==> config.mk <==
export PLATFORM = asap7
export DESIGN_NAME = fp16_mul_arbiter
export DESIGN_NICKNAME = d
export VERILOG_FILES = /design/src/rtl/fp16_mul_arbiter.sv
export SDC_FILE = /design/constraint.sdc
export NUM_CORES = 1
export LEC_CHECK = 0
export BUFFER_PORTS_ARGS = -buffer_cell BUFx3_ASAP7_75t_R
export CAP_MARGIN = 40
export CORE_MARGIN = 1.2
export CORE_UTILIZATION = 45
export CORNER = TC
export CTS_BUF_LIST = BUFx16f_ASAP7_75t_R
export CTS_CLUSTER_SIZE = 8
export DETAILED_ROUTE_END_ITERATION = 16
export HOLD_SLACK_MARGIN = 8.0
export PLACE_DENSITY_LB_ADDON = 0.12
export SYNTH_ARGS = -nofsm -noshare
export SYNTH_HDL_FRONTEND = slang
export SYNTH_SLANG_ARGS = --single-unit
==> constraint.sdc <==
# times in ps, capacitances in fF
create_clock -name clk -period 510 [get_ports clk]
set_clock_uncertainty 20 [all_clocks]
set_input_delay 0 -clock clk [delete_from_list [all_inputs] [get_ports clk]]
set_output_delay 0 -clock clk [all_outputs]
set_load 3 [all_outputs]
==> src/rtl/fp16_mul_arbiter.sv <==
// Shares one pipelined fp16 multiplier between two requesters (round-robin, or fixed priority when FP16MUL_ARB_FIXED_PRIO_EN is defined).
// Latency: accept to res_valid is MUL_LAT+1 cycles; req*_ready is combinational from valids, pointer and state.
// Backpressure: none on results; requests wait for ready, and the drain input stops all grants.
module fp16_mul_arbiter #(
    parameter int MUL_LAT = 10,
    parameter int CNT_W   = 4
) (
    input  logic             clk,
    input  logic             rst_n,
    input  logic             req0_valid,
    input  logic [15:0]      req0_a,
    input  logic [15:0]      req0_b,
    output logic             req0_ready,
    input  logic             req1_valid,
    input  logic [15:0]      req1_a,
    input  logic [15:0]      req1_b,
    output logic             req1_ready,
    output logic [15:0]      mul_a,
    output logic [15:0]      mul_b,
    input  logic [15:0]      mul_out,
    output logic             res_valid,
    output logic             res_id,
    output logic [15:0]      res_data,
    input  logic             drain,
    output logic             drained,
    output logic [CNT_W-1:0] inflight
);

    typedef enum logic [1:0] {ST_RUN, ST_DRAIN, ST_DRAINED} state_t;

    state_t             r_state;
    state_t             w_state_nxt;
    logic [15:0]        r_mul_a;
    logic [15:0]        r_mul_b;
    logic [MUL_LAT-1:0] r_tag_v;
    logic [MUL_LAT-1:0] r_tag_id;
    logic               r_res_valid;
    logic               r_res_id;
    logic [15:0]        r_res_data;
    logic [CNT_W-1:0]   r_inflight;
    logic               w_room;
    logic               w_run;
    logic               w_gnt0;
    logic               w_gnt1;
    logic               w_grant;

    // A full counter only accepts a new op when one retires in the same cycle.
    assign w_room  = (r_inflight != {CNT_W{1'b1}}) || r_res_valid;
    assign w_run   = (r_state == ST_RUN) && !drain && w_room;
    assign w_grant = w_gnt0 || w_gnt1;

`ifdef FP16MUL_ARB_FIXED_PRIO_EN
    assign w_gnt0 = w_run && req0_valid;
    assign w_gnt1 = w_run && req1_valid && !req0_valid;
`else
    logic r_last;  // requester granted most recently

    assign w_gnt0 = w_run && req0_valid && (!req1_valid || r_last);
    assign w_gnt1 = w_run && req1_valid && (!req0_valid || !r_last);

    always_ff @(posedge clk or negedge rst_n) begin
        if (!rst_n) begin
            r_last <= 1'b1;
        end else if (w_grant) begin
            r_last <= w_gnt1;
        end
    end
`endif

    always_ff @(posedge clk or negedge rst_n) begin
        if (!rst_n) begin
            r_mul_a <= '0;
            r_mul_b <= '0;
        end else if (w_gnt0) begin
            r_mul_a <= req0_a;
            r_mul_b <= req0_b;
        end else if (w_gnt1) begin
            r_mul_a <= req1_a;
            r_mul_b <= req1_b;
        end
    end

    // Tag pipe tail lines up with mul_out for the same operation.
    always_ff @(posedge clk or negedge rst_n) begin
        if (!rst_n) begin
            r_tag_v     <= '0;
            r_tag_id    <= '0;
            r_res_valid <= 1'b0;
            r_res_id    <= 1'b0;
            r_res_data  <= '0;
        end else begin
            r_tag_v[0]  <= w_grant;
            r_tag_id[0] <= w_gnt1;
            for (int i = 1; i < MUL_LAT; i++) begin
                r_tag_v[i]  <= r_tag_v[i-1];
                r_tag_id[i] <= r_tag_id[i-1];
            end
            r_res_valid <= r_tag_v[MUL_LAT-1];
            r_res_id    <= r_tag_id[MUL_LAT-1];
            r_res_data  <= mul_out;
        end
    end

    always_ff @(posedge clk or negedge rst_n) begin
        if (!rst_n) begin
            r_inflight <= '0;
        end else begin
            unique case ({w_grant, r_res_valid})
                2'b10:   r_inflight <= r_inflight + CNT_W'(1);
                2'b01:   r_inflight <= r_inflight - CNT_W'(1);
                default: r_inflight <= r_inflight;
            endcase
        end
    end

    always_ff @(posedge clk or negedge rst_n) begin
        if (!rst_n) begin
            r_state <= ST_RUN;
        end else begin
            r_state <= w_state_nxt;
        end
    end

    always_comb begin
        w_state_nxt = r_state;
        unique case (r_state)
            ST_RUN: begin
                if (drain) w_state_nxt = ST_DRAIN;
            end
            ST_DRAIN: begin
                if (!drain)                                w_state_nxt = ST_RUN;
                else if (r_inflight == '0 && !r_res_valid) w_state_nxt = ST_DRAINED;
            end
            ST_DRAINED: begin
                if (!drain) w_state_nxt = ST_RUN;
            end
            default: w_state_nxt = ST_RUN;
        endcase
    end

    assign req0_ready = w_gnt0;
    assign req1_ready = w_gnt1;
    assign mul_a      = r_mul_a;
    assign mul_b      = r_mul_b;
    assign res_valid  = r_res_valid;
    assign res_id     = r_res_id;
    assign res_data   = r_res_data;
    assign drained    = (r_state == ST_DRAINED);
    assign inflight   = r_inflight;

endmodule

==> Yosys cells after proc, flatten, opt, wreduce, memory -nomap -nowiden <==
Index checks and enable logic that the tools add are counted.
{ "op_classes": {"reduce_logical": 21, "addsub": 2, "n_eq_ne": 8, "n_mux": 10} }
{ "op_table": {"columns": ["operator", "count"], "rows": [
  ["two-way mux 16 bit", 4],
  ["two-way mux 2 bit", 4],
  ["case mux 4 bit (2 select lines)", 1],
  ["logical AND 1 bit", 7],
  ["case mux 2 bit (3 select lines)", 1],
  ["zero test 1 bit", 5],
  ["adder 4 x 1 -> 4 bit, second input constant", 1],
  ["equality test 2 x 1 -> 1 bit, second input constant", 2],
  ["equality test 2 bit, second input constant", 2],
  ["zero test 4 bit", 1],
  ["logical OR 1 bit", 4],
  ["inequality test 2 bit, second input constant", 2],
  ["inequality test 4 bit, second input constant", 1],
  ["nonzero test 2 bit", 2],
  ["subtractor 4 x 1 -> 4 bit, second input constant", 1],
  ["inequality test 3 bit, second input constant", 1],
  ["AND reduction 3 bit", 1],
  ["zero test 2 bit", 1]
]} }
{ "totals": {"elab_cells": 51, "ff_bits": 77, "out_inout_bits": 57} }

==> Depth between registers and ports, before layout <==
Gate-level depths: netlist of the first run.
{ "logic_depth": {"word_depth": 8, "ltp_mapped": 8, "depth_no_buf": 7} }

==> Least setup slack after synthesis of the first run <==
No wires, ideal clock.
{ "synth_path": {"path_type": "register to register", "start": "register r_res_valid (netlist: res_valid)", "end": "register r_inflight[2] (netlist: inflight[2])", "setup_time_ps": 20.5, "path_slack_ps": 215.1, "path_stages_with_launch": 9, "period_less_slack_ps": 294.9, "required_ps": 469.5, "arrival_time_ps": 254.4, "cell_sequence": "DFFASRHQNx1 BUFx3 INVx1 OA31x2 FAx1 INVx1 OR3x1 AO32x1 AND3x1"} }
{ "synth_via": {"elab_chain_len": 7, "elab_cells_between_ends": 11, "classes_between": "eq/ne: 2; mux: 1; reduce/logical: 8"} }
{ "synth_rtl": {"columns": ["element", "line_no", "text"], "rows": [
  ["from (decl)", "37", "logic r_res_valid;"],
  ["from (signal assigned)", "98", "r_res_valid <= r_tag_v[MUL_LAT-1];"],
  ["logical OR 1 bit", "48", "assign w_room = (r_inflight != {CNT_W{1'b1}}) || r_res_valid;"],
  ["logical AND 1 bit", "49", "assign w_run = (r_state == ST_RUN) && !drain && w_room;"],
  ["logical AND 1 bit, on equally long branches (2 in series)", "58, 59", null],
  ["logical OR 1 bit", "50", "assign w_grant = w_gnt0 || w_gnt1;"],
  ["equality test 2 x 1 -> 1 bit or equality test 2 bit (tied branches)", "108", "unique case ({w_grant, r_res_valid})"],
  ["case mux 4 bit (2 select lines) or nonzero test 2 bit (tied branches)", null, null],
  ["to (signal assigned)", "109", "2'b10: r_inflight <= r_inflight + CNT_W'(1);"],
  ["to (signal assigned)", "110", "2'b01: r_inflight <= r_inflight - CNT_W'(1);"],
  ["to (signal assigned)", "111", "default: r_inflight <= r_inflight;"],
  ["to (decl)", "40", "logic [CNT_W-1:0] r_inflight;"]
]} }
Several ways; a longest one is shown, not always the timed one.
A chain may end at the register's enable or synchronous reset.

==> Final worst setup path of the first run <==
{ "layout_path": {"start": "register r_state[1]", "end": "register r_mul_a[6] (netlist: mul_a[6])"} }
{ "layout_via": {"elab_chain_len": 6, "elab_cells_between_ends": 9, "classes_between": "mux: 1; reduce/logical: 8"} }
{ "layout_rtl": {"columns": ["element", "line_no", "text"], "rows": [
  ["from (decl)", "31", "state_t r_state;"],
  ["from (signal assigned)", "120", "r_state <= w_state_nxt;"],
  ["zero test 2 bit *", "49", null],
  ["logical AND 1 bit * (2 in series)", "49", null],
  ["logical AND 1 bit, on equally long branches (2 in series)", "58, 59", null],
  ["two-way mux 16 bit or nonzero test 2 bit (tied branches)", null, null],
  ["to (signal assigned)", "75", "r_mul_a <= req0_a;"],
  ["to (signal assigned)", "78", "r_mul_a <= req1_a;"],
  ["to (decl)", "33", "logic [15:0] r_mul_a;"]
]} }
Mark *: on every way between the ends. The rest lies on a longest branch, timed or not.

==> impl_metrics.env, run 1 <==
export IMPL_area_growth_syn_to_layout_pct=69.6
export IMPL_portBuffers=141
export IMPL_synth_ff_latch_count=77
export IMPL_timing_rr_start="r_state[1]"
export IMPL_status="complete, no violations"
export IMPL_hold_end="r_tag_id[0]"
export IMPL_power_share_clock_pct=27.2
export IMPL_synth_compound_area_share_pct=10.0
export IMPL_path_max_fanout=33
export IMPL_rrSetupSlack_ps=130
export IMPL_period_needed_ps=380
export IMPL_power_frac_comb_pct=41.4
export IMPL_cp_arrival_ps=388
export IMPL_r2r_cells=5
export IMPL_worst_slew_pin_slew_ps=229
export IMPL_rows=39
export IMPL_grt_pass1_wl_mm=2.19
export IMPL_wl_m3_um=774
export IMPL_grt_use_total_pct=9.52
export IMPL_synthAdderAreaFrac_pct=0.395
export IMPL_yosysWarnings=1
export IMPL_m2_length_um=524
export IMPL_netlist_area_um2=51.6
export IMPL_slew_viol_final=0
export IMPL_power_leakage_nw=64.9
export IMPL_r2r_end="mul_a[6]"
export IMPL_die_w_um=13.1
export IMPL_n_antenna_cell=0
export IMPL_final_area_um2=87.6
export IMPL_startpoint_type="flop"
export IMPL_clk_latency_ps=48
export IMPL_synthTopCellsByArea="DFFASRHQNx1 57%, OR5x1 15%, OA211x2 7.2%, INVx1 6.5%, BUFx2 3.5%"
export IMPL_fin_cells=839
export IMPL_p_int_mw=0.512
export IMPL_drc=0
export IMPL_ioPinCount=142
export IMPL_grt_max_degree=67
export IMPL_initial_core_util_pct=46.1
export IMPL_cts_made_buffers=9
export IMPL_hold_path_startpoint="req0_valid"
export IMPL_grt_overflow_total=0
export IMPL_place_congestion=0.531
export IMPL_drt_iter0_drc=197
export IMPL_layout_nets=842
export IMPL_switching_share_pct=33.8
export IMPL_synth_commonest_cells="77 x DFFASRHQNx1, 77 x INVx1, 66 x OR5x1, 32 x OA211x2, 25 x BUFx2"
export IMPL_critPathKind="flop to flop"
export IMPL_peakVddDrop_mv=4.69
export IMPL_whs_path_depth=6
export IMPL_core_area_um2=112
export IMPL_cts_setup_buffers=0
export IMPL_setup_violations_final=0
export IMPL_synthDistinctLibCells=29
export IMPL_p_sw_mw=0.262
export IMPL_rsz0062_at_grt="false"
export IMPL_place_inst=598
export IMPL_powerDensity_mw_per_mm2=8840
export IMPL_cts_resized=0
export IMPL_synth_simple_area_share_pct=20.3
export IMPL_max_cap_viol_count=0
export IMPL_wl_per_cell_um=1.84
export IMPL_htreeDepth=3
export IMPL_synthDominantCellAreaShare_pct=56.5
export IMPL_fin_util_pct=78.2
export IMPL_fillerInstances=460
export IMPL_clk_pin_slew_worst_paths_ps=12
export IMPL_synth_top_cell_by_area="DFFASRHQNx1"
export IMPL_netlist_instances=330
export IMPL_synth_seq_area_share_pct=56.5
export IMPL_max_freq_mhz=2630
export IMPL_root_buffer="BUFx16f"
export IMPL_dp_hpwl_um=863
export IMPL_drtAntennaViolNets=0
export IMPL_viasPerCell=6.40
export IMPL_async_reset_ff_share_pct=100
export IMPL_vias=5369
export IMPL_placed_cell_area_um2=67.7
export IMPL_drt_pass1_iter_count=3
export IMPL_cts_hold_buffers_added=126
export IMPL_routed_wl_mm=1.55
export IMPL_die_h_um=13.1
export IMPL_clockBufferDepth=2
export IMPL_end_kind="flop"
export IMPL_tns_ps=0
export IMPL_grt_pass1_vias=4450
export IMPL_cp_required_ps=519
export IMPL_cts_tree="built"
export IMPL_hp_class="primary input to flop"
export IMPL_route_m4_wl_um=179
export IMPL_seqPwrFrac_pct=31.4
export IMPL_final_hold_violation_count=0
export IMPL_die_area_um2=172
export IMPL_startpoint="r_state[1]"
export IMPL_syn_area_per_cell_um2=0.156
export IMPL_synth_comb_area_leader="simple AND/OR/NAND/NOR gates"
export IMPL_final_layout_size_suffix_gt1_share_pct=57.4
export IMPL_synth_xor_area_share_pct=0.621
export IMPL_cts_num_sinks=77
export IMPL_fin_crit_sh_pct=74.5
export IMPL_synth_top_flop_cell="DFFASRHQNx1"
export IMPL_max_slew_margin_rel_pct=28.5
[routing by layer]
layer | share of wire, % | global-route usage, % | vias up
M1 | - | - | 1953
M2 | 34 | 21.7 | 2872
M3 | 50 | 18.4 | 468
M4 | 12 | 2.48 | 76
M5 | 4.4 | 4.22 | 0
M6 | 0 | 0 | 0
M7 | 0 | 0 | -
[worst max path at each step]
stage                        to  slack, ps  cells past startpoint
floorplan           inflight[2]        215                      8
global placement       mul_b[8]        163                      4
detailed placement     mul_a[7]        161                      4
CTS                  req0_ready        141                      4
global route         req1_ready        122                      5
finish                 mul_a[6]        130                      5
[worst max-delay path: stages (launching register included)]
cell and delay, ps:
DFFASRHQNx1 73, AND2x2 35, AND4x1 115, OR5x1 54
OA211x2 28, BUFx2 20
[cell families after synthesis]
kind of cell | Yosys count
other | 1
AO/OA/AOI/OAI | 43
AND/OR/NAND/NOR | 94
flip-flops | 77
adder cells (fa/ha/maj) | 1
buffers and inverters | 112
XOR/XNOR | 2
[state kept, by name (all words and copies together), names as in the netlist]
register   count
r_tag_id      10
mul_a         16
inflight       4
res_data      16
r_last         1
mul_b         16
r_tag_v       10
res_id         1
r_state        2
res_valid      1
[cell usage in the layout (no fill, tap or decap), drive strengths merged]
cell type	Yosys	final
AND2	8	8
AOI22	1	1
OA211	32	32
OA31	1	1
AND4	4	4
NAND2	3	3
AND5	1	1
INV	81	88
BUF	31	379
AO21	3	3
XNOR2	2	2
FA	1	1
NOR2	3	3
AO32	2	2
TIEHI	1	77
OR2	1	1
OR5	66	66
OR3	4	4
OR4	1	1
AO211	1	1
AND3	3	3
AOI21	2	2
DFFASRHQN	77	77
OAI21	1	1
[layout make-up]
| cell class | instances | area (µm²) | area share (%) |
|---|---|---|---|
| clock inverters | 7 | 0.612 | 0.699 |
| clock buffers | 9 | 2.89 | 3.30 |
| flip-flops and latches | 77 | 29.2 | 33.3 |
| well taps | 78 | 2.27 | 2.60 |
| tie cells | 77 | 3.37 | 3.85 |
| inverters | 81 | 3.62 | 4.13 |
| multi-input cells | 140 | 16.2 | 18.5 |
| repair buffers | 370 | 29.4 | 33.6 |
[power by group through the flow]
stage	Clock [mW]	Combinational [mW]	Sequential (mW)
after floorplan	0	0.174	0.242
after global placement	0	0.256	0.245
after detailed placement	0	0.259	0.244
after CTS	0.211	0.300	0.242
after global routing	0.217	0.335	0.246
final	0.210	0.321	0.243
[through the flow]
| stage | total power, mW | setup slack (ps) | hold WS (ps) |
|---|---|---|---|
| 2_1_floorplan | 0.415 | 215 | -46.7 |
| 3_3_place_gp | 0.500 | 163 | -16.0 |
| 3_5_place_dp | 0.504 | 161 | -15.9 |
| 4_1_cts | 0.752 | 141 | -34.2 |
| 5_1_grt | 0.797 | 122 | 14.3 |
| 6_report | 0.774 | 130 | 13.2 |
Note: power is estimated with default switching activity, not from simulation.
==> run 2, diff against run 1 <==
--- a/config.mk
+++ b/config.mk
@@ -5,6 +5,7 @@
 export SDC_FILE = /design/constraint.sdc
 export NUM_CORES = 1
 export LEC_CHECK = 0
+export ABC_AREA = 1
 export BUFFER_PORTS_ARGS = -buffer_cell BUFx3_ASAP7_75t_R
 export CAP_MARGIN = 40
 export CORE_MARGIN = 1.2
==> constraint.sdc (replaced) <==
# times in ps, capacitances in fF
create_clock -name clk -period 310 [get_ports clk]
set_clock_uncertainty 20 [all_clocks]
set_input_delay 0 -clock clk [delete_from_list [all_inputs] [get_ports clk]]
set_output_delay 0 -clock clk [all_outputs]
set_load 3 [all_outputs]
==> run 2 against run 1 <==
Compared with the run above:
- the run now ends with hold timing unresolved
- synthesized cell count decreased by 4.2%
- routed wire length increased by 5.8%
- combinational power increased by 79%
- critical endpoint is now inflight[2]
- via count decreased by 3.8%
- final cell count increased by 8.9%
==> impl_metrics.env, run 2 <==
export IMPL_fin_crit_sh_pct=97.3
export IMPL_die_h_um=13.0
export IMPL_final_area_um2=93.9
export IMPL_drt_iter0_drc=123
export IMPL_powerDensity_mw_per_mm2=14700
export IMPL_placed_cell_area_um2=69.7
export IMPL_max_cap_viol_count=0
export IMPL_core_area_um2=109
export IMPL_netlist_instances=316
export IMPL_critPathSlowestCell="DFFASRHQNx1"
export IMPL_drc=0
export IMPL_n_antenna_cell=0
export IMPL_peakVddDrop_mv=9.04
export IMPL_root_buffer="BUFx16f"
export IMPL_grt_max_degree=44
export IMPL_drt_pass1_iter_count=3
export IMPL_synth_top_flop_cell="DFFASRHQNx1"
export IMPL_synth_comb_area_leader="compound AO/OA/AOI/OAI gates"
export IMPL_yosysMostFrequentCell="INVx1"
export IMPL_cp_required_ps=319
export IMPL_seqPwrFrac_pct=32.9
export IMPL_end_kind="flop"
export IMPL_yosysWarnings=1
export IMPL_grt_use_total_pct=8.81
export IMPL_grtUsagem2_pct=19.3
export IMPL_critPathKind="flop to flop"
export IMPL_async_reset_ff_share_pct=100
export IMPL_max_slew_margin_rel_pct=35.1
export IMPL_initial_core_util_pct=46.9
export IMPL_path_max_fanout=2
export IMPL_power_frac_comb_pct=41.9
export IMPL_max_freq_mhz=3320
export IMPL_grt_busiest_layer="M2"
export IMPL_p_sw_mw=0.503
export IMPL_routed_wl_mm=1.64
export IMPL_power_share_clock_pct=25.2
export IMPL_whs_ps=-10.7
export IMPL_final_hold_violation_count=23
export IMPL_cp_arrival_ps=311
export IMPL_grt_pass1_wl_mm=1.93
export IMPL_vias=5163
export IMPL_status="finished with violations"
export IMPL_final_layout_size_suffix_gt1_share_pct=56.2
export IMPL_ioPinCount=142
export IMPL_drtAntennaViolNets=0
export IMPL_viasPerCell=5.65
export IMPL_path_cells="INVx4 > NOR2x2 > AOI21x1 > OAI21x1 > NAND2x2 > INVx2 > FAx1 > XOR2x2 > AND3x1 > NOR2x1 > NAND2x1"
export IMPL_grt_pass1_vias=4100
export IMPL_synthAdderAreaFrac_pct=0.401
export IMPL_period_needed_ps=302
export IMPL_rsz0062_at_grt="true"
export IMPL_startpoint_type="flop"
export IMPL_synth_compound_area_share_pct=19.2
export IMPL_synth_top_cell_by_area="DFFASRHQNx1"
export IMPL_layout_nets=919
export IMPL_wl_per_cell_um=1.79
export IMPL_die_area_um2=170
export IMPL_rows=38
export IMPL_layout_commonest_cell="BUFx2"
export IMPL_cts_tree="built"
export IMPL_slowest_delay_ps=70
export IMPL_cts_made_buffers=9
export IMPL_grt_overflow_total=0
export IMPL_syn_area_per_cell_um2=0.161
export IMPL_synth_ff_latch_count=77
export IMPL_tns_ps=0
export IMPL_total_power_mw=1.38
export IMPL_synth_seq_area_share_pct=57.3
export IMPL_htreeDepth=3
export IMPL_gr_usage_m4_pct=3.46
export IMPL_p_int_mw=0.874
export IMPL_switching_share_pct=36.5
export IMPL_place_congestion=0.551
export IMPL_synthDominantCellAreaShare_pct=57.3
export IMPL_place_inst=617
export IMPL_netlist_area_um2=50.9
export IMPL_synth_simple_area_share_pct=11.4
export IMPL_dp_hpwl_um=837
export IMPL_cts_num_sinks=77
export IMPL_clk_pin_slew_worst_paths_ps=11
export IMPL_clk_latency_ps=47
export IMPL_synthDistinctLibCells=27
export IMPL_violations="hold timing"
export IMPL_clockBufferDepth=2
export IMPL_synth_commonest_cells="82 x INVx1, 77 x DFFASRHQNx1, 40 x NOR2x1, 36 x OAI21x1, 32 x OAI22x1"
export IMPL_synthTopCellsByArea="DFFASRHQNx1 57%, OAI22x1 9.2%, OAI21x1 8.2%, INVx1 7.0%, NOR2x1 6.9%"
export IMPL_synth_xor_area_share_pct=0.630
export IMPL_slew_viol_final=0
export IMPL_setup_violations_final=0
export IMPL_portBuffers=141
export IMPL_die_w_um=13.0
export IMPL_worst_slew_pin_slew_ps=208
export IMPL_most_common_layout_cells="280 x BUFx2, 155 x BUFx3, 81 x INVx1"
export IMPL_hp_class="primary input to flop"
export IMPL_grt_util_m3_pct=16.9
export IMPL_power_leakage_nw=72.4
export IMPL_fin_util_pct=86.4
export IMPL_fin_cells=914
export IMPL_area_growth_syn_to_layout_pct=84.4
-- run 2: path summary, 6_finish.rpt --
| path | startpoint | to | slack (ps) | cells after the start |
|---|---|---|---|---|
| min in group asynchronous | rst_n | res_data[3] | 18 | 6 |
| max in group asynchronous | rst_n | r_last | 146 | 5 |
| max reg2reg | res_valid | inflight[2] | 8 | 11 |
| min reg2reg | r_tag_id[7] | r_tag_id[8] | 24 | 1 |
| min | req1_b[6] | mul_b[6] | -11 | 5 |
| max | res_valid | inflight[2] | 8 | 11 |
-- run 2: worst max-delay path: cells and delay by family (launching register included) --
family,cells,cell delay [ps]
compound gates,2,35
buf+inv,2,24
xor+xnor,1,31
simple gates,5,80
flops,1,70
fa+ha+maj,1,22
-- run 2: final cells by class --
cell class | count | area [µm²]
clock inverter | 7 | 0.612
tie | 77 | 3.37
sequential | 77 | 29.2
tap | 76 | 2.22
clock buffer | 9 | 2.89
fill | 381 | 14.7
timing repair buffer | 444 | 35.6
multi-input combinational | 138 | 16.1
inverter | 86 | 3.88
-- run 2: power groups by stage --
stage | sequential, mW | combinational (mW) | clock, mW
after CTS | 0.448 | 0.531 | 0.348
final | 0.453 | 0.576 | 0.347
after global routing | 0.457 | 0.600 | 0.357
after detailed placement | 0.451 | 0.501 | 0
after floorplan | 0.445 | 0.310 | 0
after global placement | 0.450 | 0.497 | 0
-- run 2: per-layer routing --
layer  share of wire (%)  vias up  routed length [µm]
M1                     -     1926                   -
M2                    30     2725                 496
M3                    52      432                 856
M4                    13       80                 210
M5                   4.5        0                  73
M6                     0        0                   0
M7                     0        -                   0
-- run 2: what timing repair did --
action,4_1_cts,5_1_grt
hold endpoints to repair,98,48
hold buffers,127,153
setup endpoints to repair,0,12
setup buffers,0,1
gates resized for setup,0,5
-- run 2: kinds of logic (layout without fill, tap and decap cells) --
group                    count (synthesis)  count (layout)
adder cells (fa/ha/maj)                  1               1
buffers and inverters                  100             546
XOR/XNOR                                 2               2
AO/OA/AOI/OAI                           76              76
AND/OR/NAND/NOR                         59              59
other                                    1              77
flip-flops                              77              77
-- run 2: per-stage QoR --
step,hold WS [ps],worst slack (ps)
6_report,-10.7,8.38
3_5_place_dp,-15.9,4.08
5_1_grt,-10.7,-4.81
4_1_cts,-48.3,0.635
2_1_floorplan,-46.7,-33.0
3_3_place_gp,-15.9,10.7
==> run 3, diff against run 2 <==
--- a/config.mk
+++ b/config.mk
@@ -15,6 +15,7 @@
 export CTS_CLUSTER_SIZE = 8
 export DETAILED_ROUTE_END_ITERATION = 16
 export HOLD_SLACK_MARGIN = 8.0
+export MAX_ROUTING_LAYER = M5
 export PLACE_DENSITY_LB_ADDON = 0.12
 export SYNTH_ARGS = -nofsm -noshare
 export SYNTH_HDL_FRONTEND = slang
==> run 3 against run 2 <==
Compared with the run above:
- the flow still finishes with violations (hold timing)
- sequential power hardly changed
- critical path depth down 2
- via count rose by 2.4%
- fmax decreased by 2.1%
- non-clock buffer count up 5
- register-to-register slack got worse by 7 ps
- flip-flop and latch count did not move
- count of clock-buffer cells in the layout is the same
- clock power about the same
- critical path type unchanged
- highest routed layer unchanged
==> impl_metrics.env, run 3 (synthesized netlist as in run 2, its figures left out) <==
export IMPL_status="finished with violations"
export IMPL_violations="hold timing"
export IMPL_p_int_mw=0.876
export IMPL_final_hold_violation_count=19
export IMPL_die_w_um=13.0
export IMPL_path_cells="NAND2x1 > NOR2x1 > OAI21x1 > NOR3x2 > INVx3 > BUFx10 > NOR2x1 > BUFx2 > OAI22x1"
export IMPL_max_slew_margin_rel_pct=35.2
export IMPL_setup_violations_final=0
export IMPL_drtAntennaViolNets=0
export IMPL_powerDensity_mw_per_mm2=14600
export IMPL_cts_made_buffers=9
export IMPL_clk_pin_slew_worst_paths_ps=11
export IMPL_power_leakage_nw=74.1
export IMPL_clockBufferDepth=2
export IMPL_max_cap_viol_count=0
export IMPL_initial_core_util_pct=46.9
export IMPL_switching_share_pct=36.6
export IMPL_rsz0062_at_grt="true"
export IMPL_place_congestion=0.633
export IMPL_layout_commonest_cell="BUFx2"
export IMPL_cp_arrival_ps=313
export IMPL_grt_pass1_vias=4101
export IMPL_drt_iter0_drc=104
export IMPL_worst_slew_pin_slew_ps=207
export IMPL_seqPwrFrac_pct=32.8
export IMPL_grt_overflow_total=0
export IMPL_die_area_um2=170
export IMPL_die_h_um=13.0
export IMPL_clk_latency_ps=49
export IMPL_whs_ps=-11.7
export IMPL_root_buffer="BUFx16f"
export IMPL_layout_nets=924
export IMPL_htreeDepth=3
export IMPL_wl_per_cell_um=1.86
export IMPL_most_common_layout_cells="283 x BUFx2, 159 x BUFx3, 81 x INVx1"
export IMPL_final_area_um2=94.4
export IMPL_vias=5289
export IMPL_period_needed_ps=308
export IMPL_drc=0
export IMPL_routed_wl_mm=1.71
export IMPL_max_freq_mhz=3240
export IMPL_pre_cts_ws_ps=5.32
export IMPL_drt_pass1_iter_count=4
export IMPL_setup_ws_ps=1.75
export IMPL_viasPerCell=5.76
export IMPL_p_sw_mw=0.506
export IMPL_grt_max_degree=44
export IMPL_end_kind="flop"
export IMPL_cts_tree="built"
export IMPL_path_max_fanout=23
export IMPL_ioPinCount=142
export IMPL_final_layout_size_suffix_gt1_share_pct=56.5
export IMPL_placed_cell_area_um2=69.8
export IMPL_critPathSlowestCell="DFFASRHQNx1"
export IMPL_critical_path_most_common_cell="NOR2x1"
export IMPL_peakVddDrop_mv=9.39
export IMPL_n_antenna_cell=0
export IMPL_fin_crit_sh_pct=99.4
export IMPL_grt_pass1_wl_mm=1.93
export IMPL_grt_use_total_pct=11.5
export IMPL_cp_required_ps=314
export IMPL_area_growth_syn_to_layout_pct=85.4
export IMPL_rows=38
export IMPL_startpoint_type="flop"
export IMPL_cts_num_sinks=77
export IMPL_dp_hpwl_um=820
export IMPL_slew_viol_final=0
export IMPL_power_share_clock_pct=25.2
export IMPL_critPathKind="flop to flop"
export IMPL_hp_class="primary input to flop"
export IMPL_portBuffers=141
export IMPL_slowest_delay_ps=73
export IMPL_power_frac_comb_pct=42.1
export IMPL_core_area_um2=109
run 3: cell types whose count changed in the layout (fill, tap and decap cells not counted), sizes merged:
cell and delta:
BUF +5
run 3: final cells by class:
cell class / instances / area [µm²]
clock buffers: 9 / 2.89
clock inverters: 7 / 0.612
fillers: 386 / 14.2
inverters: 86 / 3.88
multi-input cells: 138 / 16.1
flip-flops and latches: 77 / 29.2
well taps: 76 / 2.22
tie cells: 77 / 3.37
repair buffers: 449 / 36.1
run 3: worst paths after layout:
kind                            slack [ps]  cells after the start         from          end
worst max-delay path                     2                      9   r_state[0]     mul_a[6]
worst min-delay path                   -12                      5    req1_b[6]     mul_b[6]
worst max register to register           2                      9   r_state[0]     mul_a[6]
worst min register to register          24                      1  r_tag_id[1]  r_tag_id[2]
max in group asynchronous              151                      5        rst_n       r_last
min in group asynchronous               16                      6        rst_n    mul_a[15]
run 3: what timing repair did:
action,4_1_cts,5_1_grt
hold buffers,129,154
setup buffers,0,1
setup endpoints to repair,0,20
gates resized for setup,0,1
endpoints found under the hold margin,98,53
run 3: per-stage QoR:
stage | total power, mW | cells | utilization [%] | setup TNS [ps]
floorplan | 0.755 | 392 | - | -45.8
global placement | 0.948 | 618 | 64.3 | 0
detailed placement | 0.953 | 618 | 64.3 | 0
CTS | 1.32 | 763 | 76.1 | 0
global route | 1.42 | 919 | 86.9 | -36.0
finish | 1.38 | 919 | 86.9 | 0
run 3: layer usage:
| layer | track usage, % | wire length [µm] | up-vias |
|---|---|---|---|
| M7 | - | 0 | - |
| M6 | - | 0 | 0 |
| M5 | 4.08 | 87 | 0 |
| M4 | 3.27 | 222 | 88 |
| M3 | 17.1 | 897 | 456 |
| M2 | 19.2 | 503 | 2809 |
| M1 | - | - | 1936 |
run 3: worst max-delay path, delay by kind of cell, from the launching register on:
family	cells	cell delay [ps]
buf+inv	3	65
simple gates	4	83
flops	1	73
compound gates	2	30
run 3: power groups by stage:
stage / combinational (mW) / sequential (mW) / clock, mW
after global placement: 0.498 / 0.450 / 0
after CTS: 0.531 / 0.447 / 0.347
after detailed placement: 0.502 / 0.451 / 0
final: 0.582 / 0.453 / 0.348
after floorplan: 0.310 / 0.445 / 0
after global routing: 0.605 / 0.457 / 0.359
